This design was run with a modified .lib file in place of the original IHP SG13G2 PDK's. Gate delays, capacitances and power were changed (see the excerpt below), so these are not the results of the original IHP SG13G2. The PDK's .lef, .gds and wire RC files are unchanged.

<file path="src/rtl/jtag_pkg.sv">
// JTAG TAP definitions shared by TAP-aware blocks: 4-bit state encoding and shift-state helper.
package jtag_pkg;

    typedef enum logic [3:0] {
        TapEx2Dr  = 4'h0,
        TapEx1Dr  = 4'h1,
        TapShDr   = 4'h2,
        TapPaDr   = 4'h3,
        TapSelIr  = 4'h4,
        TapUpdDr  = 4'h5,
        TapCapDr  = 4'h6,
        TapSelDr  = 4'h7,
        TapEx2Ir  = 4'h8,
        TapEx1Ir  = 4'h9,
        TapShIr   = 4'hA,
        TapPaIr   = 4'hB,
        TapRti    = 4'hC,
        TapUpdIr  = 4'hD,
        TapCapIr  = 4'hE,
        TapTlr    = 4'hF
    } tap_state_e;

    // True when TDO carries shifted data in this state.
    function automatic logic tap_is_shift(input logic [3:0] state, input logic with_ir);
        return (state == TapShDr) || (with_ir && (state == TapShIr));
    endfunction

endpackage

</file>
<file path="src/rtl/jtag_tap_tracker.sv">
// IEEE 1149.1 TAP controller mirror; advances only on qualified TCK rising edges.
module jtag_tap_tracker
    import jtag_pkg::*;
(
    input  logic       clk_in,
    input  logic       rst_in,
    input  logic       rise,
    input  logic       tms,
    output logic [3:0] state
);

    tap_state_e r_state;
    tap_state_e w_state_nxt;

    // State register, synchronous reset into Test-Logic-Reset.
    always_ff @(posedge clk_in) begin
        if (rst_in) begin
            r_state <= TapTlr;
        end else if (rise) begin
            r_state <= w_state_nxt;
        end
    end

    // Standard TAP transition table.
    always_comb begin
        w_state_nxt = r_state;
        unique case (r_state)
            TapTlr:   w_state_nxt = tms ? TapTlr   : TapRti;
            TapRti:   w_state_nxt = tms ? TapSelDr : TapRti;
            TapSelDr: w_state_nxt = tms ? TapSelIr : TapCapDr;
            TapCapDr: w_state_nxt = tms ? TapEx1Dr : TapShDr;
            TapShDr:  w_state_nxt = tms ? TapEx1Dr : TapShDr;
            TapEx1Dr: w_state_nxt = tms ? TapUpdDr : TapPaDr;
            TapPaDr:  w_state_nxt = tms ? TapEx2Dr : TapPaDr;
            TapEx2Dr: w_state_nxt = tms ? TapUpdDr : TapShDr;
            TapUpdDr: w_state_nxt = tms ? TapSelDr : TapRti;
            TapSelIr: w_state_nxt = tms ? TapTlr   : TapCapIr;
            TapCapIr: w_state_nxt = tms ? TapEx1Ir : TapShIr;
            TapShIr:  w_state_nxt = tms ? TapEx1Ir : TapShIr;
            TapEx1Ir: w_state_nxt = tms ? TapUpdIr : TapPaIr;
            TapPaIr:  w_state_nxt = tms ? TapEx2Ir : TapPaIr;
            TapEx2Ir: w_state_nxt = tms ? TapUpdIr : TapShIr;
            TapUpdIr: w_state_nxt = tms ? TapSelDr : TapRti;
            default:  w_state_nxt = TapTlr;
        endcase
    end

    assign state = r_state;

endmodule

</file>
<file path="src/rtl/tdo_capture_packer.sv">
// Samples TDO during Shift-DR (optionally Shift-IR), packs bits LSB-first into bytes and
// offers them on a valid/ready port. Optional macro TDO_CAPTURE_PARITY_EN adds byte_parity.
module tdo_capture_packer
    import jtag_pkg::*;
#(
    parameter int unsigned CAPTURE_IR = 0,
    parameter int unsigned CNT_W      = 16
) (
    input  logic             clk_in,
    input  logic             rst_in,
    input  logic             capture_en,
    input  logic             tck,
    input  logic             tms,
    input  logic             tdo,
    input  logic             eof_in,
    output logic [7:0]       byte_out,
    output logic [3:0]       byte_nbits,
    output logic             byte_last,
    output logic             byte_valid,
    input  logic             byte_ready,
    output logic             overflow,
    output logic [3:0]       tap_state,
    output logic [CNT_W-1:0] bit_count
`ifdef TDO_CAPTURE_PARITY_EN
    ,
    output logic             byte_parity
`endif
);

    logic             r_tck_q;
    logic             w_rise;
    logic [3:0]       w_state;
    logic [7:0]       r_shift;
    logic [3:0]       r_idx;
    logic [7:0]       w_shift_nxt;
    logic [3:0]       w_idx_nxt;
    logic             w_sample;
    logic             w_emit;
    logic             w_emit_last;
    logic             w_accept;
    logic             w_load;
    logic             r_valid;
    logic [7:0]       r_byte;
    logic [3:0]       r_nbits;
    logic             r_last;
    logic             r_overflow;
    logic [CNT_W-1:0] r_count;

    jtag_tap_tracker u_tap (
        .clk_in (clk_in),
        .rst_in (rst_in),
        .rise   (w_rise),
        .tms    (tms),
        .state  (w_state)
    );

    // TCK edge detector; tck is data in the clk_in domain.
    always_ff @(posedge clk_in) begin
        if (rst_in) begin
            r_tck_q <= 1'b0;
        end else begin
            r_tck_q <= tck;
        end
    end

    assign w_rise = tck & ~r_tck_q;

    // Sample decision, next shift contents and byte-completion detection.
    always_comb begin
        w_sample    = w_rise & capture_en & tap_is_shift(w_state, CAPTURE_IR != 0);
        w_shift_nxt = r_shift;
        w_idx_nxt   = r_idx;
        if (w_sample) begin
            w_shift_nxt[r_idx[2:0]] = tdo;
            w_idx_nxt               = r_idx + 4'd1;
        end
        w_emit      = 1'b0;
        w_emit_last = 1'b0;
        if (w_sample && (w_idx_nxt == 4'd8)) begin
            w_emit      = 1'b1;
            w_emit_last = tms;
        end else if (w_sample && tms) begin
            w_emit      = 1'b1;
            w_emit_last = 1'b1;
        end else if (eof_in && (w_idx_nxt != 4'd0)) begin
            w_emit      = 1'b1;
            w_emit_last = 1'b1;
        end
        w_accept = r_valid & byte_ready;
        // A new byte only fits if the holding register is empty or draining this cycle.
        w_load   = w_emit & (~r_valid | w_accept);
    end

    // Shift register and bit index; an emitted byte leaves both cleared.
    always_ff @(posedge clk_in) begin
        if (rst_in) begin
            r_shift <= 8'h00;
            r_idx   <= 4'd0;
        end else if (w_emit) begin
            r_shift <= 8'h00;
            r_idx   <= 4'd0;
        end else begin
            r_shift <= w_shift_nxt;
            r_idx   <= w_idx_nxt;
        end
    end

    // Output holding register, handshake and sticky overflow.
    always_ff @(posedge clk_in) begin
        if (rst_in) begin
            r_valid    <= 1'b0;
            r_byte     <= 8'h00;
            r_nbits    <= 4'd0;
            r_last     <= 1'b0;
            r_overflow <= 1'b0;
        end else begin
            if (w_load) begin
                r_valid <= 1'b1;
                r_byte  <= w_shift_nxt;
                r_nbits <= w_idx_nxt;
                r_last  <= w_emit_last;
            end else if (w_accept) begin
                r_valid <= 1'b0;
            end
            if (w_emit && !w_load) begin
                r_overflow <= 1'b1;
            end
        end
    end

    // Saturating captured-bit counter.
    always_ff @(posedge clk_in) begin
        if (rst_in) begin
            r_count <= '0;
        end else if (w_sample && !(&r_count)) begin
            r_count <= r_count + 1'b1;
        end
    end

`ifdef TDO_CAPTURE_PARITY_EN
    logic r_parity;

    // Unused upper bits are zero, so a full-byte XOR covers exactly the valid bits.
    always_ff @(posedge clk_in) begin
        if (rst_in) begin
            r_parity <= 1'b0;
        end else if (w_load) begin
            r_parity <= ^w_shift_nxt;
        end
    end

    assign byte_parity = r_parity;
`endif

    assign byte_out   = r_byte;
    assign byte_nbits = r_nbits;
    assign byte_last  = r_last;
    assign byte_valid = r_valid;
    assign overflow   = r_overflow;
    assign tap_state  = w_state;
    assign bit_count  = r_count;

endmodule

</file>
<file path="config.mk">
export PLATFORM = ihp-sg13g2
export DESIGN_NAME = tdo_capture_packer
export DESIGN_NICKNAME = d
export VERILOG_FILES = /design/src/rtl/jtag_pkg.sv /design/src/rtl/jtag_tap_tracker.sv /design/src/rtl/tdo_capture_packer.sv
export SDC_FILE = /design/constraint.sdc
export NUM_CORES = 1
export LEC_CHECK = 0
export BUFFER_PORTS_ARGS = -buffer_cell sg13g2_buf_2
export CAP_MARGIN = 20
export CORE_MARGIN = 20
export CORE_UTILIZATION = 25
export CTS_CLUSTER_DIAMETER = 40
export CTS_CLUSTER_SIZE = 7
export DETAILED_ROUTE_END_ITERATION = 12
export LIB_FILES = /design/modified/sg13g2_stdcell_typ_1p20V_25C.lib
export PLACE_DENSITY = 0.39
export REMOVE_ABC_BUFFERS = 1
export SLEW_MARGIN = 20
export SYNTH_ARGS = -nofsm -noshare
export SYNTH_HDL_FRONTEND = slang
export SYNTH_SLANG_ARGS = --single-unit
</file>
<file path="constraint.sdc">
create_clock -name clk_in -period 3.7 [get_ports clk_in]
set_clock_uncertainty 0.2 [all_clocks]
set_input_delay 0.37 -clock clk_in [delete_from_list [all_inputs] [get_ports clk_in]]
set_output_delay 0.37 -clock clk_in [all_outputs]
set_load 0.02 [all_outputs]
</file>
<file path="ihp-sg13g2_excerpts/config.mk">
# Some lines of ihp-sg13g2/config.mk
# A value set with ?= is a default, which the design's own settings replace.
export DONT_USE_CELLS += \
sg13g2_lgcp_1 \
sg13g2_sighold \
sg13g2_slgcp_1 \
sg13g2_dfrbp_2
export IO_PLACER_V ?= Metal2
export IO_PLACER_H ?= Metal3
export CORE_MARGIN ?= 17.5
export PLACE_DENSITY ?= 0.65
export MIN_ROUTING_LAYER    ?= Metal2
export MAX_ROUTING_LAYER    ?= Metal5
</file>
<file path="ihp-sg13g2_excerpts/tech.lef">
# Some lines of ihp-sg13g2/lef/sg13g2_tech.lef
LAYER Metal1
  TYPE ROUTING ;
  DIRECTION HORIZONTAL ;
  PITCH 0.42 ;
  WIDTH 0.16 ;
END Metal1
LAYER Metal2
  TYPE ROUTING ;
  DIRECTION VERTICAL ;
  PITCH 0.48 ;
  WIDTH 0.20 ;
END Metal2
LAYER Metal3
  TYPE ROUTING ;
  DIRECTION HORIZONTAL ;
  PITCH 0.42 ;
  WIDTH 0.20 ;
END Metal3
LAYER Metal4
  TYPE ROUTING ;
  DIRECTION VERTICAL ;
  PITCH 0.48 ;
  WIDTH 0.20 ;
END Metal4
LAYER Metal5
  TYPE ROUTING ;
  DIRECTION HORIZONTAL ;
  PITCH 0.42 ;
  WIDTH 0.20 ;
END Metal5
# Some lines of ihp-sg13g2/lef/sg13g2_stdcell.lef
SITE CoreSite
  CLASS CORE ;
  SIZE 0.48 BY 3.78 ;
END CoreSite
</file>
<file path="ihp-sg13g2_excerpts/setRC.tcl">
# Some lines of ihp-sg13g2/setRC.tcl
# Resistance in kohm and capacitance in pF, per um of wire. Final timing uses extracted values instead.
set_layer_rc -layer Metal2 -resistance 2.53519E-03 -capacitance 1.69121E-04
set_layer_rc -layer Metal3 -resistance 1.54329E-03 -capacitance 1.82832E-04
set_layer_rc -layer Metal4 -resistance 6.31424E-04 -capacitance 1.66454E-04
set_layer_rc -layer Metal5 -resistance 6.84051E-04 -capacitance 8.57431E-05
set_wire_rc -signal -resistance 2.07259E-03 -capacitance 1.73072E-04
set_wire_rc -clock -resistance 2.48603E-03 -capacitance 1.44812E-04
</file>
<file path="ihp-sg13g2_excerpts/modified/cells.lib">
/* Modified .lib (not the original IHP SG13G2 values) */
/* An excerpt, not the whole library; the values are the modified ones that the flow read. It holds,
   for a selection of cell families, the type with the most total area after synthesis (run 1). Some
   cells of the worst setup path after synthesis (run 1) are included. Some of that path's arcs have
   their delay table, with only the index points near the path's slews and loads. Where several
   tables fit an arc's edges, the slowest sets its delay; tables that set no delay on this path are
   left out. Further tables are examples, with their first few index points only. Other cells,
   attributes and tables are omitted. */
/* /design/modified/sg13g2_stdcell_typ_1p20V_25C.lib (modified) */
library (sg13g2_stdcell_typ_1p20V_25C) {
  delay_model : table_lookup;
  capacitive_load_unit (1,pf);
  leakage_power_unit : "1pW";
  time_unit : "1ns";
  voltage_unit : "1V";
  nom_voltage : 1.2;
  power_lut_template (POWER_7x7ds1) {
    variable_1 : input_transition_time;
    variable_2 : total_output_net_capacitance;
  }
  lu_table_template (TIMING_DELAY_7x7ds1) {
    variable_1 : input_net_transition;
    variable_2 : total_output_net_capacitance;
  }
  power_lut_template (passive_POWER_7x1ds1) {
    variable_1 : input_transition_time;
  }
  cell (sg13g2_a21oi_1) {
    area : 9.072;
    cell_leakage_power : 154.544;
    pin (Y) {
      direction : "output";
      function : "!((A1*A2)+B1)";
    }
    pin (A1) {
      direction : "input";
      capacitance : 0.00250155;
    }
    pin (A2) {
      direction : "input";
      capacitance : 0.00253108;
    }
    pin (B1) {
      direction : "input";
      capacitance : 0.00238898;
    }
  }
  cell (sg13g2_a221oi_1) {
    area : 14.5152;
    pin (Y) {
      direction : "output";
      function : "!((A1*A2)+(B1*B2)+C1)";
      timing () {
        related_pin : "A1";
        timing_sense : negative_unate;
        timing_type : combinational;
        when : "(A2 * B1 * !B2 * !C1)";
        cell_rise (TIMING_DELAY_7x7ds1) {
          index_1 ("0.0186, 0.0966, 0.174");
          index_2 ("0.001, 0.0234");
          values ( \
            "0.105722, 0.304277", \
            "0.133786, 0.334422", \
            "0.153263, 0.357145" \
          );
        }
      }
    }
    pin (A1) {
      direction : "input";
      capacitance : 0.00246224;
    }
    pin (A2) {
      direction : "input";
      capacitance : 0.00249205;
    }
    pin (B1) {
      direction : "input";
      capacitance : 0.00242736;
    }
    pin (B2) {
      direction : "input";
      capacitance : 0.00250709;
    }
    pin (C1) {
      direction : "input";
      capacitance : 0.0023704;
    }
  }
  cell (sg13g2_and2_1) {
    area : 9.072;
    cell_leakage_power : 200.911;
    pin (X) {
      direction : "output";
      function : "(A*B)";
      timing () {
        related_pin : "B";
        timing_sense : positive_unate;
        timing_type : combinational;
        cell_fall (TIMING_DELAY_7x7ds1) {
          index_1 ("0.0186, 0.0966, 0.174");
          index_2 ("0.001, 0.0234, 0.039");
          values ( \
            "0.0577581, 0.110887, 0.143837", \
            "0.0915239, 0.145716, 0.178801", \
            "0.11361, 0.169069, 0.202267" \
          );
        }
      }
    }
    pin (A) {
      direction : "input";
      capacitance : 0.00177979;
    }
    pin (B) {
      direction : "input";
      capacitance : 0.00177528;
    }
  }
  cell (sg13g2_buf_4) {
    area : 14.5152;
    pin (X) {
      direction : "output";
      function : "A";
      timing () {
        related_pin : "A";
        timing_sense : positive_unate;
        timing_type : combinational;
        cell_fall (TIMING_DELAY_7x7ds1) {
          index_1 ("0.0186, 0.0966");
          index_2 ("0.001, 0.0936");
          values ( \
            "0.0661913, 0.134245", \
            "0.105836, 0.174958" \
          );
        }
      }
    }
    pin (A) {
      direction : "input";
      capacitance : 0.00333193;
    }
  }
  cell (sg13g2_buf_8) {
    area : 23.5872;
    cell_leakage_power : 969.766;
    pin (X) {
      direction : "output";
      function : "A";
    }
    pin (A) {
      direction : "input";
      capacitance : 0.0077092;
    }
  }
  cell (sg13g2_dfrbpq_1) {
    area : 48.9888;
    cell_leakage_power : 418.623;
    pin (Q) {
      direction : "output";
      function : "IQ";
      timing () {
        related_pin : "CLK";
        timing_sense : non_unate;
        timing_type : rising_edge;
        cell_rise (TIMING_DELAY_7x7ds1) {
          index_1 ("0.0186, 0.0966");
          index_2 ("0.001, 0.0234, 0.039");
          values ( \
            "0.0922241, 0.130718, 0.156274", \
            "0.114391, 0.153224, 0.178849" \
          );
        }
      }
    }
    pin (CLK) {
      direction : "input";
      capacitance : 0.00202187;
      internal_power () {
        rise_power (passive_POWER_7x1ds1) {
          index_1 ("0.0186, 0.0966, 0.174");
          values ( \
            "0.00994212, 0.00959445, 0.00961821" \
          );
        }
      }
    }
    pin (D) {
      direction : "input";
      capacitance : 0.00103632;
    }
    pin (RESET_B) {
      direction : "input";
      capacitance : 0.00371326;
    }
    ff (IQ,IQN) {
      clear : "RESET_B'";
      clocked_on : "CLK";
      next_state : "D";
    }
  }
  cell (sg13g2_inv_1) {
    area : 5.4432;
    cell_leakage_power : 79.384;
    pin (Y) {
      direction : "output";
      function : "!(A)";
      timing () {
        related_pin : "A";
        timing_sense : negative_unate;
        timing_type : combinational;
        cell_rise (TIMING_DELAY_7x7ds1) {
          index_1 ("0.0186, 0.0966, 0.174");
          index_2 ("0.001, 0.0234");
          values ( \
            "0.0129558, 0.053485", \
            "0.025095, 0.0802488", \
            "0.0311594, 0.101449" \
          );
        }
      }
    }
    pin (A) {
      direction : "input";
      capacitance : 0.00192119;
    }
  }
  cell (sg13g2_mux2_1) {
    area : 18.144;
    cell_leakage_power : 302.997;
    pin (X) {
      direction : "output";
      function : "(!S*A0)+(S*A1)";
      timing () {
        related_pin : "S";
        timing_sense : negative_unate;
        timing_type : combinational;
        when : "(A0 * !A1)";
        cell_fall (TIMING_DELAY_7x7ds1) {
          index_1 ("0.0186, 0.0966, 0.174");
          index_2 ("0.001, 0.0234, 0.039");
          values ( \
            "0.138607, 0.204684, 0.240811", \
            "0.171992, 0.237997, 0.274246", \
            "0.193266, 0.259153, 0.295551" \
          );
        }
      }
      internal_power () {
        related_pin : "S";
        rise_power (POWER_7x7ds1) {
          index_1 ("0.0186, 0.0966");
          index_2 ("0.001, 0.0234");
          values ( \
            "0.00771525, 0.00803876", \
            "0.00763762, 0.00794472" \
          );
        }
      }
    }
    pin (A0) {
      direction : "input";
      capacitance : 0.00233566;
    }
    pin (A1) {
      direction : "input";
      capacitance : 0.00242307;
    }
    pin (S) {
      direction : "input";
      capacitance : 0.00424226;
    }
  }
  cell (sg13g2_nand3_1) {
    area : 9.072;
    cell_leakage_power : 75.8508;
    pin (Y) {
      direction : "output";
      function : "!(A*B*C)";
    }
    pin (A) {
      direction : "input";
      capacitance : 0.00233261;
    }
    pin (B) {
      direction : "input";
      capacitance : 0.00243769;
    }
    pin (C) {
      direction : "input";
      capacitance : 0.00241313;
    }
  }
  cell (sg13g2_nand3b_1) {
    area : 12.7008;
    pin (Y) {
      direction : "output";
      function : "!(!A_N*B*C)";
      timing () {
        related_pin : "B";
        timing_sense : negative_unate;
        timing_type : combinational;
        cell_fall (TIMING_DELAY_7x7ds1) {
          index_1 ("0.0186, 0.0966");
          index_2 ("0.001, 0.0234, 0.039");
          values ( \
            "0.0596054, 0.203965, 0.30289", \
            "0.0858896, 0.239495, 0.338911" \
          );
        }
      }
    }
    pin (A_N) {
      direction : "input";
      capacitance : 0.00180027;
    }
    pin (B) {
      direction : "input";
      capacitance : 0.0024082;
    }
    pin (C) {
      direction : "input";
      capacitance : 0.00242177;
    }
  }
  cell (sg13g2_nor2_1) {
    area : 7.2576;
    cell_leakage_power : 126.044;
    pin (Y) {
      direction : "output";
      function : "!(A+B)";
      timing () {
        related_pin : "A";
        timing_sense : negative_unate;
        timing_type : combinational;
        cell_rise (TIMING_DELAY_7x7ds1) {
          index_1 ("0.0186, 0.0966, 0.174");
          index_2 ("0.001, 0.0234");
          values ( \
            "0.0339778, 0.140063", \
            "0.0531446, 0.165272", \
            "0.0635591, 0.187269" \
          );
        }
      }
      internal_power () {
        related_pin : "B";
        rise_power (POWER_7x7ds1) {
          index_1 ("0.0186, 0.0966, 0.174");
          index_2 ("0.001, 0.0234, 0.039");
          values ( \
            "0.00203968, 0.00242118, 0.00242347", \
            "0.00196351, 0.00218989, 0.00222233", \
            "0.00210421, 0.0021697, 0.00218708" \
          );
        }
      }
    }
    pin (A) {
      direction : "input";
      capacitance : 0.00255417;
    }
    pin (B) {
      direction : "input";
      capacitance : 0.00245201;
    }
  }
  cell (sg13g2_o21ai_1) {
    area : 9.072;
    cell_leakage_power : 163.366;
    pin (Y) {
      direction : "output";
      function : "!((A1+A2)*B1)";
      timing () {
        related_pin : "A1";
        timing_sense : negative_unate;
        timing_type : combinational;
        cell_rise (TIMING_DELAY_7x7ds1) {
          index_1 ("0.0186, 0.0966");
          index_2 ("0.001, 0.0234");
          values ( \
            "0.0427786, 0.143121", \
            "0.0610229, 0.16386" \
          );
        }
      }
    }
    pin (A1) {
      direction : "input";
      capacitance : 0.00259609;
    }
    pin (A2) {
      direction : "input";
      capacitance : 0.00257226;
    }
    pin (B1) {
      direction : "input";
      capacitance : 0.00247142;
    }
  }
  cell (sg13g2_or3_2) {
    area : 14.5152;
    pin (X) {
      direction : "output";
      function : "(A+B+C)";
      timing () {
        related_pin : "C";
        timing_sense : positive_unate;
        timing_type : combinational;
        cell_fall (TIMING_DELAY_7x7ds1) {
          index_1 ("0.0186, 0.0966, 0.174");
          index_2 ("0.001, 0.0468");
          values ( \
            "0.094176, 0.152484", \
            "0.113233, 0.171418", \
            "0.130632, 0.18937" \
          );
        }
      }
    }
    pin (A) {
      direction : "input";
      capacitance : 0.00173241;
    }
    pin (B) {
      direction : "input";
      capacitance : 0.00168943;
    }
    pin (C) {
      direction : "input";
      capacitance : 0.0016058;
    }
  }
  cell (sg13g2_or4_1) {
    area : 14.5152;
    cell_leakage_power : 162.583;
    pin (X) {
      direction : "output";
      function : "(A+B+C+D)";
    }
    pin (A) {
      direction : "input";
      capacitance : 0.00173386;
    }
    pin (B) {
      direction : "input";
      capacitance : 0.00167309;
    }
    pin (C) {
      direction : "input";
      capacitance : 0.00165114;
    }
    pin (D) {
      direction : "input";
      capacitance : 0.00159613;
    }
  }
  cell (sg13g2_tiehi) {
    area : 7.2576;
    cell_leakage_power : 69.6793;
    pin (L_HI) {
      direction : "output";
      function : "1";
    }
  }
  cell (sg13g2_xnor2_1) {
    area : 14.5152;
    cell_leakage_power : 173.343;
    pin (Y) {
      direction : "output";
      function : "!(A^B)";
      timing () {
        related_pin : "A";
        timing_sense : non_unate;
        timing_type : combinational;
        cell_rise (TIMING_DELAY_7x7ds1) {
          index_1 ("0.0186, 0.0966, 0.174");
          index_2 ("0.001, 0.0234, 0.039");
          values ( \
            "0.0402531, 0.137947, 0.204497", \
            "0.060634, 0.161751, 0.22857", \
            "0.0732949, 0.182312, 0.249708" \
          );
        }
      }
    }
    pin (A) {
      direction : "input";
      capacitance : 0.0053407;
    }
    pin (B) {
      direction : "input";
      capacitance : 0.00483389;
    }
  }
}
</file>
(results with the modified .lib)
# Yosys cells after proc, flatten, opt, wreduce, memory -nomap -nowiden
# Cells that the tools add are included.
word_totals:
  input_bits: 8
  wordCells: 78
  register_bits: 48
classes:
  n_mux: 24
  addsub: 2
  order_cmp: 2
  n_bitwise: 8
  reduce_logical: 16
  n_eq_ne: 16
op_table:
  columns: ["cell", "n"]
  rows:
  - ["case mux 4 bit (12 select lines)", 1]
  - ["== test 4 bit, second input constant", 9]
  - ["adder 16 x 1 -> 16 bit, second input constant", 1]
  - ["== test 4 x 3 -> 1 bit, second input constant", 4]
  - ["AND reduction 16 bit", 1]
  - ["two-way mux 2 bit", 6]
  - ["two-way mux 3 bit", 4]
  - ["bitwise mux 8 bit", 1]
  - ["== test 4 x 2 -> 1 bit, second input constant", 2]
  - ["two-way mux 1 bit", 8]
  - ["two-way mux 4 bit", 2]
  - ["two-way mux 8 bit", 1]
  - ["logical AND 1 bit", 6]
  - ["OR reduction 2 bit", 3]
  - ["bitwise AND 1 bit", 5]
  - ["adder 4 x 1 -> 4 bit, second input constant", 1]
  - ["== test 4 x 1 -> 1 bit, second input constant", 1]
  - ["logical NOT 4 bit", 1]
  - ["< comparator 3 x 4 -> 1 bit, second input constant", 1]
  - ["nonzero test 4 bit", 1]
  - ["demux 1 bit (select 3 bit)", 1]
  - [">= comparator 3 x 1 -> 1 bit, second input constant", 1]
  - ["OR reduction 3 bit", 1]
  - ["logical NOT 1 bit", 2]
  - ["other kinds (3)", 4]

# Depth between registers and ports, before layout
# Gate-level depths: netlist (run 1).
logic_depth:
  ltp_word: 13
  ltp_mapped: 9
  depth_no_buf: 5

# Hierarchy
# From an unflattened synthesis (run 1), not the netlist that was laid out.
hier_totals:
  cells_unflattened: 290
  area_unflattened_um2: 4846.2
modules_own_cells:
  columns: ["module", "cells_per_inst", "area_each_um2", "instances"]
  rows:
  - ["tdo_capture_packer", 260, 4405.4, 1]
  - ["jtag_tap_tracker", 30, 440.9, 1]

# Worst setup path before layout (run 1)
# Ideal clock, no wire load.
synth_timing:
  kind: "input-to-reg"
  startpoint: "in capture_en"
  endpoint: "reg r_byte[7] (netlist: byte_out[7])"
  cell_stages: 7
  arrival_ps: 1130
  n_path_buf: 2
  path_slack_ps: 2301
  path_cell_list: "nand3b_1 > or3_2 > buf_4 > a221oi_1 > buf_4 > mux2_1 > and2_1"
synth_via:
  elab_chain_cells: 9
synth_rtl:
  columns: ["item", "line", "source"]
  rows:
  - ["from (decl)", "tdo_capture_packer.sv:11", "input logic capture_en,"]
  - ["bitwise AND 1 bit (*) (2 in a row)", "tdo_capture_packer.sv:70", "w_sample = w_rise & capture_en & tap_is_shift(w_state, CAPTURE_IR != 0);"]
  - ["two-way mux 4 bit", "tdo_capture_packer.sv:73", "if (w_sample) begin"]
  - ["nonzero test 4 bit", "tdo_capture_packer.sv:85", "end else if (eof_in && (w_idx_nxt != 4'd0)) begin"]
  - ["logical AND 1 bit", "tdo_capture_packer.sv:85", null]
  - ["two-way mux 1 bit", "tdo_capture_packer.sv:85", null]
  - ["two-way mux 1 bit", "tdo_capture_packer.sv:82", "end else if (w_sample && tms) begin"]
  - ["two-way mux 1 bit", "tdo_capture_packer.sv:79", "if (w_sample && (w_idx_nxt == 4'd8)) begin"]
  - ["bitwise AND 1 bit", "tdo_capture_packer.sv:91", "w_load = w_emit & (~r_valid | w_accept);"]
  - ["to (signal assigned)", "tdo_capture_packer.sv:119", "r_byte <= w_shift_nxt;"]
  - ["to (decl)", "tdo_capture_packer.sv:43", "logic [7:0] r_byte;"]
# Mark *: on every way between the ends. The rest lies on a longest branch, timed or not.
# A chain may end at the register's enable or synchronous reset.

# Worst setup path in the final report (run 1)
layout_timing:
  startpoint: "in tck"
  endpoint: "reg r_byte[4] (netlist: byte_out[4])"
layout_via:
  elab_chain_cells: 10
layout_rtl:
  columns: ["item", "line", "source"]
  rows:
  - ["from (decl)", "tdo_capture_packer.sv:12", "input logic tck,"]
  - ["bitwise AND 1 bit (*)", "tdo_capture_packer.sv:66", "assign w_rise = tck & ~r_tck_q;"]
  - ["bitwise AND 1 bit (*) (2 in a row)", "tdo_capture_packer.sv:70", null]
  - ["two-way mux 4 bit", "tdo_capture_packer.sv:73", null]
  - ["nonzero test 4 bit", "tdo_capture_packer.sv:85", null]
  - ["logical AND 1 bit", "tdo_capture_packer.sv:85", null]
  - ["two-way mux 1 bit", "tdo_capture_packer.sv:85", null]
  - ["two-way mux 1 bit", "tdo_capture_packer.sv:82", null]
  - ["two-way mux 1 bit", "tdo_capture_packer.sv:79", null]
  - ["bitwise AND 1 bit", "tdo_capture_packer.sv:91", null]
# Marked as above.

# Use of the excerpt's cells after synthesis (run 1)
synth_cell_usage:
  columns: ["cell_type", "n", "area_um2"]
  rows:
  - ["dfrbpq_1", 48, 2351.5]
  - ["nor2_1", 29, 210.5]
  - ["mux2_1", 11, 199.6]
  - ["a21oi_1", 18, 163.3]
  - ["buf_8", 6, 141.5]
  - ["nand3_1", 15, 136.1]
  - ["o21ai_1", 13, 117.9]
  - ["and2_1", 12, 108.9]
  - ["xnor2_1", 7, 101.6]
  - ["inv_1", 12, 65.3]
  - ["buf_4", 4, 58.1]
  - ["nand3b_1", 4, 50.8]
  - ["a221oi_1", 2, 29.0]
  - ["or4_1", 2, 29.0]
  - ["or3_2", 1, 14.5]
  - ["tiehi", 1, 7.3]
  - ["types not in the excerpt (19)", 79, 821.9]
  - ["total", 264, 4606.7]

# Slew, load and delay along the worst setup path after synthesis (run 1)
# Ideal clock, no wire load.
synth_launch:
  kind: "input-to-reg"
  input_arrival_ns: 0.3700
synth_path_arcs:
  columns: ["cell_type", "arc", "edge_in_out", "in_slew_ns", "load_cap_pF", "arc_delay_ns", "t_out_ns"]
  rows:
  - ["nand3b_1", "B -> Y", "rise -> fall", 0.0000, 0.0047, 0.0770, 0.4470]
  - ["or3_2", "C -> X", "fall -> fall", 0.0713, 0.0032, 0.1098, 0.5568]
  - ["buf_4", "A -> X", "fall -> fall", 0.0265, 0.0120, 0.0783, 0.6352]
  - ["a221oi_1", "A1 -> Y", "fall -> rise", 0.0262, 0.0035, 0.1304, 0.7655]
  - ["buf_4", "A -> X", "rise -> rise", 0.1121, 0.0255, 0.1472, 0.9128]
  - ["mux2_1", "S -> X", "rise -> fall", 0.0486, 0.0017, 0.1536, 1.0664]
  - ["and2_1", "B -> X", "fall -> fall", 0.0321, 0.0010, 0.0637, 1.1301]
synth_capture:
  arrival_ns: 1.1301
  required_ns: 3.4314
  path_slack_ns: 2.3013

(results with the modified .lib)
==> impl_metrics.ini, run 1 <==
[timing]
fanout_violations = 0
rsz0062_at_grt = false
hold_viol = 0
max_freq_mhz = 613.6
layout_min_cycle_time_ns = 1.630
final_max_slew_viol_count = 0
fin_crit_sh_pct = 44.04
tightest_slew_ns = 0.3074
timing.slew.headroom_pct = 87.74
setup_violations = 0
tns_ns = 0

[yosys]
synth_comb_area_leader = simple AND/OR/NAND/NOR gates
yosysUniqueCellTypes = 35
synth_flop_cell = dfrbpq_1
synth_warnings = 1
yosysTopAreaCell = dfrbpq_1
syn_area_um2 = 4607
yosys.area_share.simple_pct = 25.29
synth_top_area_share_pct = 51.04
yosys.area_share.xor_xnor_pct = 3.781
synthCells = 264
yosys_register_bits = 48
synth_area_per_cell_um2 = 17.45
seq_area_frac_synth_pct = 51.04
synth_mux_area_share_pct = 4.332
synth.area.top_cells = dfrbpq_1 51%, nor2_1 4.6%, mux2_1 4.3%
synth_compound_area_share_pct = 8.152

[power_and_ir_drop]
intPower_uw = 714.9
seqPwrFrac_pct = 75.5
clkPwrFrac_pct = 20.5
p_leak_nw = 946.9
peakVddDrop_v = 0.0006790
combPwrFrac_pct = 4.0
p_switching_uw = 122.4
total_power_uw = 838.3
swShare_pct = 14.60
power.density_nw_per_um2 = 156.0

[critical_path]
crit_family = buffers and inverters
crit_required_ns = 3.67
crit_type = input port to flip-flop
crit_top_cell = buf_1
critical_path_buf_inv_count = 4
critPathMaxFanout = 8
crit_chain = buf_2 > nand2b_2 > buf_1 > or3_2 > a221oi_1 > buf_1 > buf_1 > o21ai_1 > a21oi_2
worst_setup_path_start_kind = input port
cp.arrival_ns = 1.60
cp_slowest_cell = a221oi_1
max_stage_delay_ns = 0.21
cp-end-kind = flip-flop

[placed_design]
io_buffers = 42
place_hpwl_um = 6876
globalplace.congestion = 0.4895

[clock_network]
cts_root_buf = buf_4
cts_max_path_buffers = 2
clock_latency_ns = 0.24
ctsResizeCount = 0
clk_pin_slew_ns = 0.04
cts.sinks = 48
htreeDepth = 3
cts_tree = built
numCtsBuffers = 9
cts_setup_buffers = 0

[route]
via_per_inst = 5.479
wirelength_um = 8906
dr.pass1.iters = 4
ant_nets = 0
drc = 0
wl_per_cell_um = 24.53
drt_iter0_markers = 73
route.vias.total = 1989

[global_routing]
antenna_found_initial = 0
grt_pass1_vias = 2123
grt_pass1_wl_um = 13850
grt_max_degree = 9
grt_usage_pct = 4.063
grt-ovfl-total = 0

[outcome]
status = completed

[hold_path]
min-delay-path-class = flip-flop to flip-flop

[run]
maxCapViolations = 0

[finish]
drive_above_1_share_pct = 16.53
syn2layout_area_growth_pct = 16.62
layout.nets = 373
diodes = 0
layout_common_cells = 48 x dfrbpq_1, 48 x tiehi, 42 x buf_2

[floorplanning]
core-area_um2 = 17910
ioPinCount = 43
die_x_um = 175.7
n_tap_cell = 0
num_rows = 35
start_util_pct = 25.72
dieArea_um2 = 30890
die_y_um = 175.7
## power groups by stage
stage / sequential (mW) / clock (mW) / combinational, mW
4_1_cts: 0.633 / 0.187 / 0.0337
3_3_place_gp: 0.642 / 0 / 0.0333
5_1_grt: 0.632 / 0.204 / 0.0391
2_1_floorplan: 0.643 / 0 / 0.0150
6_report: 0.633 / 0.172 / 0.0335
3_5_place_dp: 0.642 / 0 / 0.0336
## timing repair
item	4_1_cts	5_1_grt
endpoints found under the setup margin	0	0
hold buffers	4	0
hold endpoints to repair	4	0
## state kept, by name, indices dropped and copies added (netlist names), 4 cells and up
name         count
bit_count       16
byte_out         8
r_shift          8
byte_nbits       4
r_idx            4
u_tap.state      4
## stage by stage
stage	cells	hold slack, ns	instance area (µm²)	util (%)	setup slack [ns]
after floorplan	292	0.001559	4679	-	1.629
after global placement	350	-0.01630	5176	28.91	1.835
after detailed placement	350	-0.01421	5176	28.91	1.796
after CTS	363	0.006771	5372	30.00	2.050
after global routing	363	0.01707	5372	30.00	1.913
final	363	0.0002617	5372	30.00	2.070
## path summary, 6_finish.rpt
path,slack (ns),depth (start not counted),to,startpoint
setup / recovery,2.07,9,byte_out[4],tck
hold / removal,0.0003,1,u_tap.state[1],u_tap.state[0]
setup reg to reg,2.11,8,byte_out[4],r_tck_q
hold reg to reg,0.0003,1,u_tap.state[1],u_tap.state[0]
## Yosys cell counts, types with 4 or more instances
cell and instances:
buf_8 6, xor2_1 5, and2_1 12, nand3b_1 4, nand2b_1 5, buf_4 4
buf_1 7, mux2_1 11, dfrbpq_1 48, nand2_1 8, xnor2_1 7, nand4_1 6
inv_1 12, nor3_1 7, nor2b_1 8, o21ai_1 13, nor2_1 29, nor4_1 13
nand3_1 15, a21oi_1 18
## layout make-up
| class | count | area [µm²] |
|---|---|---|
| Clock buffer | 9 | 130.6 |
| Fill cell | 1243 | 12540 |
| Inverter | 12 | 65.32 |
| Multi-Input combinational cell | 184 | 1914 |
| Sequential cell | 48 | 2351 |
| Tie cell | 48 | 348.4 |
| Timing Repair Buffer | 62 | 562.5 |
## cells by family (layout without fill, tap and decap cells)
family / count (synthesis) / after routing
compound gates: 38 / 38
xor+xnor: 12 / 12
buf+inv: 31 / 83
flops: 48 / 48
mux: 11 / 11
other cells: 1 / 48
simple gates: 123 / 123
## routing by layer
layer   up-vias  global-route usage (%)  routed length (µm)
Metal5        -                       0                   1
Metal4        2                       0                  72
Metal3       21                   6.914                4243
Metal2      868                   9.641                4589
Metal1     1098                       -                   -
Power figures use the tool's default switching activity.
==> inputs of run 2 (changes only) <==
--- a/config.mk
+++ b/config.mk
@@ -13,7 +13,7 @@
 export CTS_CLUSTER_SIZE = 7
 export DETAILED_ROUTE_END_ITERATION = 12
 export LIB_FILES = /design/modified/sg13g2_stdcell_typ_1p20V_25C.lib
-export PLACE_DENSITY = 0.39
+export PLACE_DENSITY = 0.4
 export REMOVE_ABC_BUFFERS = 1
 export SLEW_MARGIN = 20
 export SYNTH_ARGS = -nofsm -noshare
==> constraint.sdc (replaced) <==
create_clock -name clk_in -period 1.3 [get_ports clk_in]
set_clock_uncertainty 0.2 [all_clocks]
set_input_delay 0.13 -clock clk_in [delete_from_list [all_inputs] [get_ports clk_in]]
set_output_delay 0.13 -clock clk_in [all_outputs]
set_load 0.02 [all_outputs]
(results with the modified .lib)
==> run 2 against run 1 <==
- the run now ends with negative hold slack unresolved
- sequential power grew to 2.8 times the previous value
- cell count is 6.3% higher
- register-to-register slack worse by 2.1 ns
- global-route usage hardly changed
- wire length hardly changed
- via count is 2.7% higher
- clock-buffer cell count stayed put
- largest power group unchanged
==> impl_metrics.ini, run 2 (same netlist as run 1, synthesis figures left out) <==
[clock_network]
cts.sinks = 48
htreeDepth = 3
clk_pin_slew_ns = 0.05
numCtsBuffers = 9
cts_max_path_buffers = 2
cts_root_buf = buf_4
clock_latency_ns = 0.24
cts_tree = built

[finish]
final_common_cell = tiehi
largest_reg_flops = 16
n_fill_cell = 1227
diodes = 0
layout_common_cells = 48 x tiehi, 47 x dfrbpq_1, 46 x buf_2
drive_above_1_share_pct = 19.43
layout.nets = 396
syn2layout_area_growth_pct = 23.71

[critical_path]
critPathMaxFanout = 5
worst_setup_path_start_kind = flip-flop
crit_type = flip-flop to flip-flop
crit_required_ns = 1.28
cp.arrival_ns = 1.26
crit_family = simple AND/OR/NAND/NOR gates
max_stage_delay_ns = 0.18
reg2reg_depth = 7
cp-end-kind = flip-flop
crit_chain = nand3b_1 > buf_4 > or3_2 > a221oi_1 > buf_4 > mux2_1 > and2_1
crit_top_cell = buf_4
r2r_end = byte_out[7]
cp-endpoint = byte_out[7]
worst-r2r-setup-slack_ns = 0.01
crit_path_start = u_tap.state[2]
r2r-start = u_tap.state[2]
cp_slowest_cell = buf_4
crit_cells = 7
critical_path_buf_inv_count = 2

[global_routing]
grt-ovfl-total = 0
grt_pass1_vias = 2179
grt_usage_pct = 4.028
grt_max_degree = 9
grt_pass1_wl_um = 13990
antenna_found_initial = 0

[power_and_ir_drop]
peakVddDrop_v = 0.003095
p_leak_nw = 931.0
total_power_mw = 2.407
power.density_nw_per_um2 = 422.4

[floorplanning]
start_util_pct = 25.72
dieArea_um2 = 30890
ioPinCount = 43
die_y_um = 175.7
n_tap_cell = 0
die_x_um = 175.7
core-area_um2 = 17910
num_rows = 35

[timing]
timing.slew.headroom_pct = 92.14
holdWs_ns = -0.0008972
rsz0062_at_grt = true
max_freq_mhz = 777.8
tightest_slew_ns = 0.1970
fin_crit_sh_pct = 98.90
fanout_violations = 0
hold_viol = 1
layout_min_cycle_time_ns = 1.286
final_max_slew_viol_count = 0
setup_violations = 0
tns_ns = 0

[hold_path]
min-delay-path-class = flip-flop to flip-flop

[run]
maxCapViolations = 0

[route]
wl_per_cell_um = 23.08
drt_iter0_markers = 59
ant_nets = 0
dr_wl_metal3_um = 4473
metal2_length_um = 4342
wirelength_um = 8907
drc = 0
dr.pass1.iters = 4
via_per_inst = 5.293
route.vias.total = 2043
metal4_length_um = 91

[outcome]
status = finished with violations
violations = negative hold slack

[placed_design]
globalplace.congestion = 0.4918
place_hpwl_um = 6863
io_buffers = 42
==> run 2: cell count changes in the layout (fill, tap and decap cells not counted), moves of 2 or more <==
cell,change
buf_8,+4
buf_4,+3
buf_2,+4
dlygate4sd3_1,+4
nor4_1,-2
nor4_2,+2
buf_1,+8
==> run 2: area by class of cell <==
cell class / count / area, µm² / area share [%]
Inverter: 12 / 65.32 / 1.146
Sequential cell: 48 / 2353 / 41.29
Tie cell: 48 / 348.4 / 6.113
Clock buffer: 9 / 130.6 / 2.292
Multi-Input combinational cell: 184 / 1941 / 34.07
Timing Repair Buffer: 85 / 860.0 / 15.09
==> run 2: report_power, final <==
part           internal [mW]  switching (mW)
logic                 0.0425          0.0721
registers               1.79         0.00619
clock network          0.213           0.279
total                   2.05           0.357
==> run 2: metrics by stage <==
step	utilization (%)	cell area, µm²	std cells	setup slack [ns]	hold WS (ns)
6_report	31.82	5699	386	0.01429	-0.0008972
5_1_grt	31.82	5699	386	-0.05836	0.01557
4_1_cts	31.12	5574	380	0.004267	0.004392
3_5_place_dp	29.67	5313	363	-0.02463	-0.01199
3_3_place_gp	29.67	5313	363	-0.03111	-0.01160
2_1_floorplan	-	4679	292	-0.6070	-0.03610
==> run 2: worst min-delay path, stage by stage, from the launching register on <==
cell and delay (ns):
dfrbpq_1 0.12, a21oi_1 0.04, nor2_1 0.02
==> run 2: worst min-delay path by stage <==
stage | to | depth (start not counted) | slack (ns) | from
after floorplan | r_tck_q | 1 | -0.04 | rst_in
final | overflow | 2 | -0.0009 | overflow
after global placement | byte_nbits[0] | 2 | -0.01 | byte_nbits[0]
after CTS | byte_out[2] | 2 | 0.004 | byte_out[2]
after global routing | byte_out[1] | 2 | 0.02 | byte_out[1]
after detailed placement | byte_nbits[1] | 2 | -0.01 | byte_nbits[1]
==> run 2: per-layer routing <==
metal	global-route usage, %	vias to the layer above	share of wire (%)
Metal1	-	1147	-
Metal2	9.023	876	49
Metal3	7.262	20	50
Metal4	0	0	1.0
Metal5	0	-	0
==> run 2: repair_timing <==
item | 4_1_cts | 5_1_grt
endpoints found under the setup margin | 0 | 15
hold buffers | 8 | 0
gates resized for setup | 0 | 11
endpoints found under the hold margin | 18 | 0
setup buffers | 0 | 6
==> inputs of run 3 (changes only) <==
--- a/config.mk
+++ b/config.mk
@@ -15,6 +15,7 @@
 export LIB_FILES = /design/modified/sg13g2_stdcell_typ_1p20V_25C.lib
 export PLACE_DENSITY = 0.4
 export REMOVE_ABC_BUFFERS = 1
+export SETUP_SLACK_MARGIN = 0.3
 export SLEW_MARGIN = 20
 export SYNTH_ARGS = -nofsm -noshare
 export SYNTH_HDL_FRONTEND = slang
(results with the modified .lib)
==> run 3 against run 2 <==
- largest power group unchanged
- clock power about the same
- worst hold slack got worse by 0.017 ns
- critical path type unchanged
- the flow still finishes with violations (negative hold slack)
- clock-buffer cell count is the same
==> impl_metrics.ini, run 3 (same netlist as run 1, synthesis figures left out) <==
[timing]
setup_ws_ns = 0.03910
tightest_slew_ns = 0.2990
holdWs_ns = -0.01779
max_freq_mhz = 793.1
fanout_violations = 0
fin_crit_sh_pct = 96.99
timing.slew.headroom_pct = 88.08
layout_min_cycle_time_ns = 1.261
rsz0062_at_grt = true
setup_violations = 0
hold_viol = 2
final_max_slew_viol_count = 0

[critical_path]
crit_family = simple AND/OR/NAND/NOR gates
cp-end-kind = flip-flop
crit_top_cell = buf_1
critical_path_buf_inv_count = 4
crit_required_ns = 1.27
r2r_end = bit_count[14]
worst_setup_path_start_kind = flip-flop
worst-r2r-setup-slack_ns = 0.04
critPathMaxFanout = 5
crit_type = flip-flop to flip-flop
r2r-start = u_tap.state[2]
crit_chain = nand3b_1 > buf_4 > buf_1 > buf_8 > or4_1 > buf_1 > nor2_2 > a21o_1 > and3_1
cp.arrival_ns = 1.23
cp_slowest_cell = or4_1
max_stage_delay_ns = 0.17
reg2reg_depth = 9

[run]
maxCapViolations = 0

[clock_network]
cts_tree = built
clk_pin_slew_ns = 0.05
cts.sinks = 48
cts_max_path_buffers = 2
numCtsBuffers = 9
cts_root_buf = buf_4
clock_latency_ns = 0.24
htreeDepth = 3

[route]
dr.pass1.iters = 4
via_per_inst = 5.274
drt_iter0_markers = 73
drc = 0
wirelength_um = 9349
wl_per_cell_um = 23.49
route.vias.total = 2099
ant_nets = 0

[finish]
largest_reg_flops = 16
layout_common_cells = 48 x tiehi, 48 x buf_2, 46 x dfrbpq_1
instances_no_fill = 398
diodes = 0
layout.nets = 408
drive_above_1_share_pct = 27.14
syn2layout_area_growth_pct = 30.41

[floorplanning]
dieArea_um2 = 30890
num_rows = 35
core-area_um2 = 17910
start_util_pct = 25.72
die_y_um = 175.7
die_x_um = 175.7
n_tap_cell = 0
ioPinCount = 43

[global_routing]
grt_usage_pct = 4.082
grt_pass1_vias = 2201
grt-ovfl-total = 0
grt_pass1_wl_um = 14130
antenna_found_initial = 0
grt_max_degree = 9

[power_and_ir_drop]
p_switching_uw = 360.7
total_power_mw = 2.423
power.density_nw_per_um2 = 403.4
seqPwrFrac_pct = 74.3
peakVddDrop_v = 0.002561
intPower_mw = 2.062
p_leak_nw = 910.9
swShare_pct = 14.88
combPwrFrac_pct = 5.5
clkPwrFrac_pct = 20.2

[hold_path]
hold_start = byte_ready
whs_endpoint = byte_valid
min-delay-path-class = input port to flip-flop
min_path_cells = 5

[placed_design]
place_inst = 363
globalplace.congestion = 0.4918
place_hpwl_um = 6863
preCtsSetupSlack_ns = -0.02463
io_buffers = 42

[outcome]
status = finished with violations
violations = negative hold slack
-- run 3: cell count changes in the layout (fill, tap and decap cells not counted), sizes merged --
cell / delta
dlygate4sd3: -2
buf: +13
dlygate4sd2: +1
-- run 3: tightest hold or removal path, cell delays in order --
cell and delay [ns]:
buf_2 0.05, nor2b_1 0.04, buf_1 0.09, nor2_1 0.06
nor2_1 0.03
-- run 3: worst max-delay path by stage --
stage,start,end,slack [ns],cells after the start
finish,u_tap.state[2],bit_count[14],0.04,9
detailed placement,capture_en,byte_out[2],-0.02,9
floorplan,u_tap.state[1],byte_out[7],-0.61,5
global placement,tck,bit_count[7],-0.03,8
CTS,u_tap.state[2],byte_out[7],0.03,7
global route,u_tap.state[2],overflow,-0.03,10
-- run 3: final cells by class --
type,count,area [µm²]
inverters,12,65.32
repair buffers,97,1005
tie cells,48,348.4
multi-input cells,184,2103
clock buffers,9,130.6
fillers,1218,11900
flip-flops and latches,48,2355
-- run 3: repair_timing --
item | CTS | global route
gates resized for setup | 20 | 30
setup buffers | 8 | 11
hold endpoints to repair | 17 | 9
pin swaps | 13 | 23
setup endpoints to repair | 41 | 48
hold buffers | 6 | 1
-- run 3: power groups by stage --
| stage | Clock [mW] | Sequential, mW | Combinational, mW |
|---|---|---|---|
| finish | 0.490 | 1.80 | 0.133 |
| global route | 0.576 | 1.80 | 0.151 |
| CTS | 0.531 | 1.80 | 0.115 |
| detailed placement | 0 | 1.82 | 0.104 |
| global placement | 0 | 1.82 | 0.103 |
| floorplan | 0 | 1.83 | 0.0426 |
-- run 3: routing by layer --
layer / GRT usage [%] / vias up / wire (µm)
Metal3: 7.431 / 28 / 4491
Metal4: 0 / 0 / 117
Metal2: 9.052 / 903 / 4740
Metal5: 0 / - / 0
Metal1: - / 1168 / -
-- run 3: per-stage QoR --
stage	util [%]	area, µm²	TNS, ns
3_3_place_gp	29.67	5313	-0.1803
5_1_grt	33.55	6007	-0.2705
4_1_cts	32.05	5739	0
6_report	33.55	6007	0
3_5_place_dp	29.67	5313	-0.2048
2_1_floorplan	-	4679	-6.190
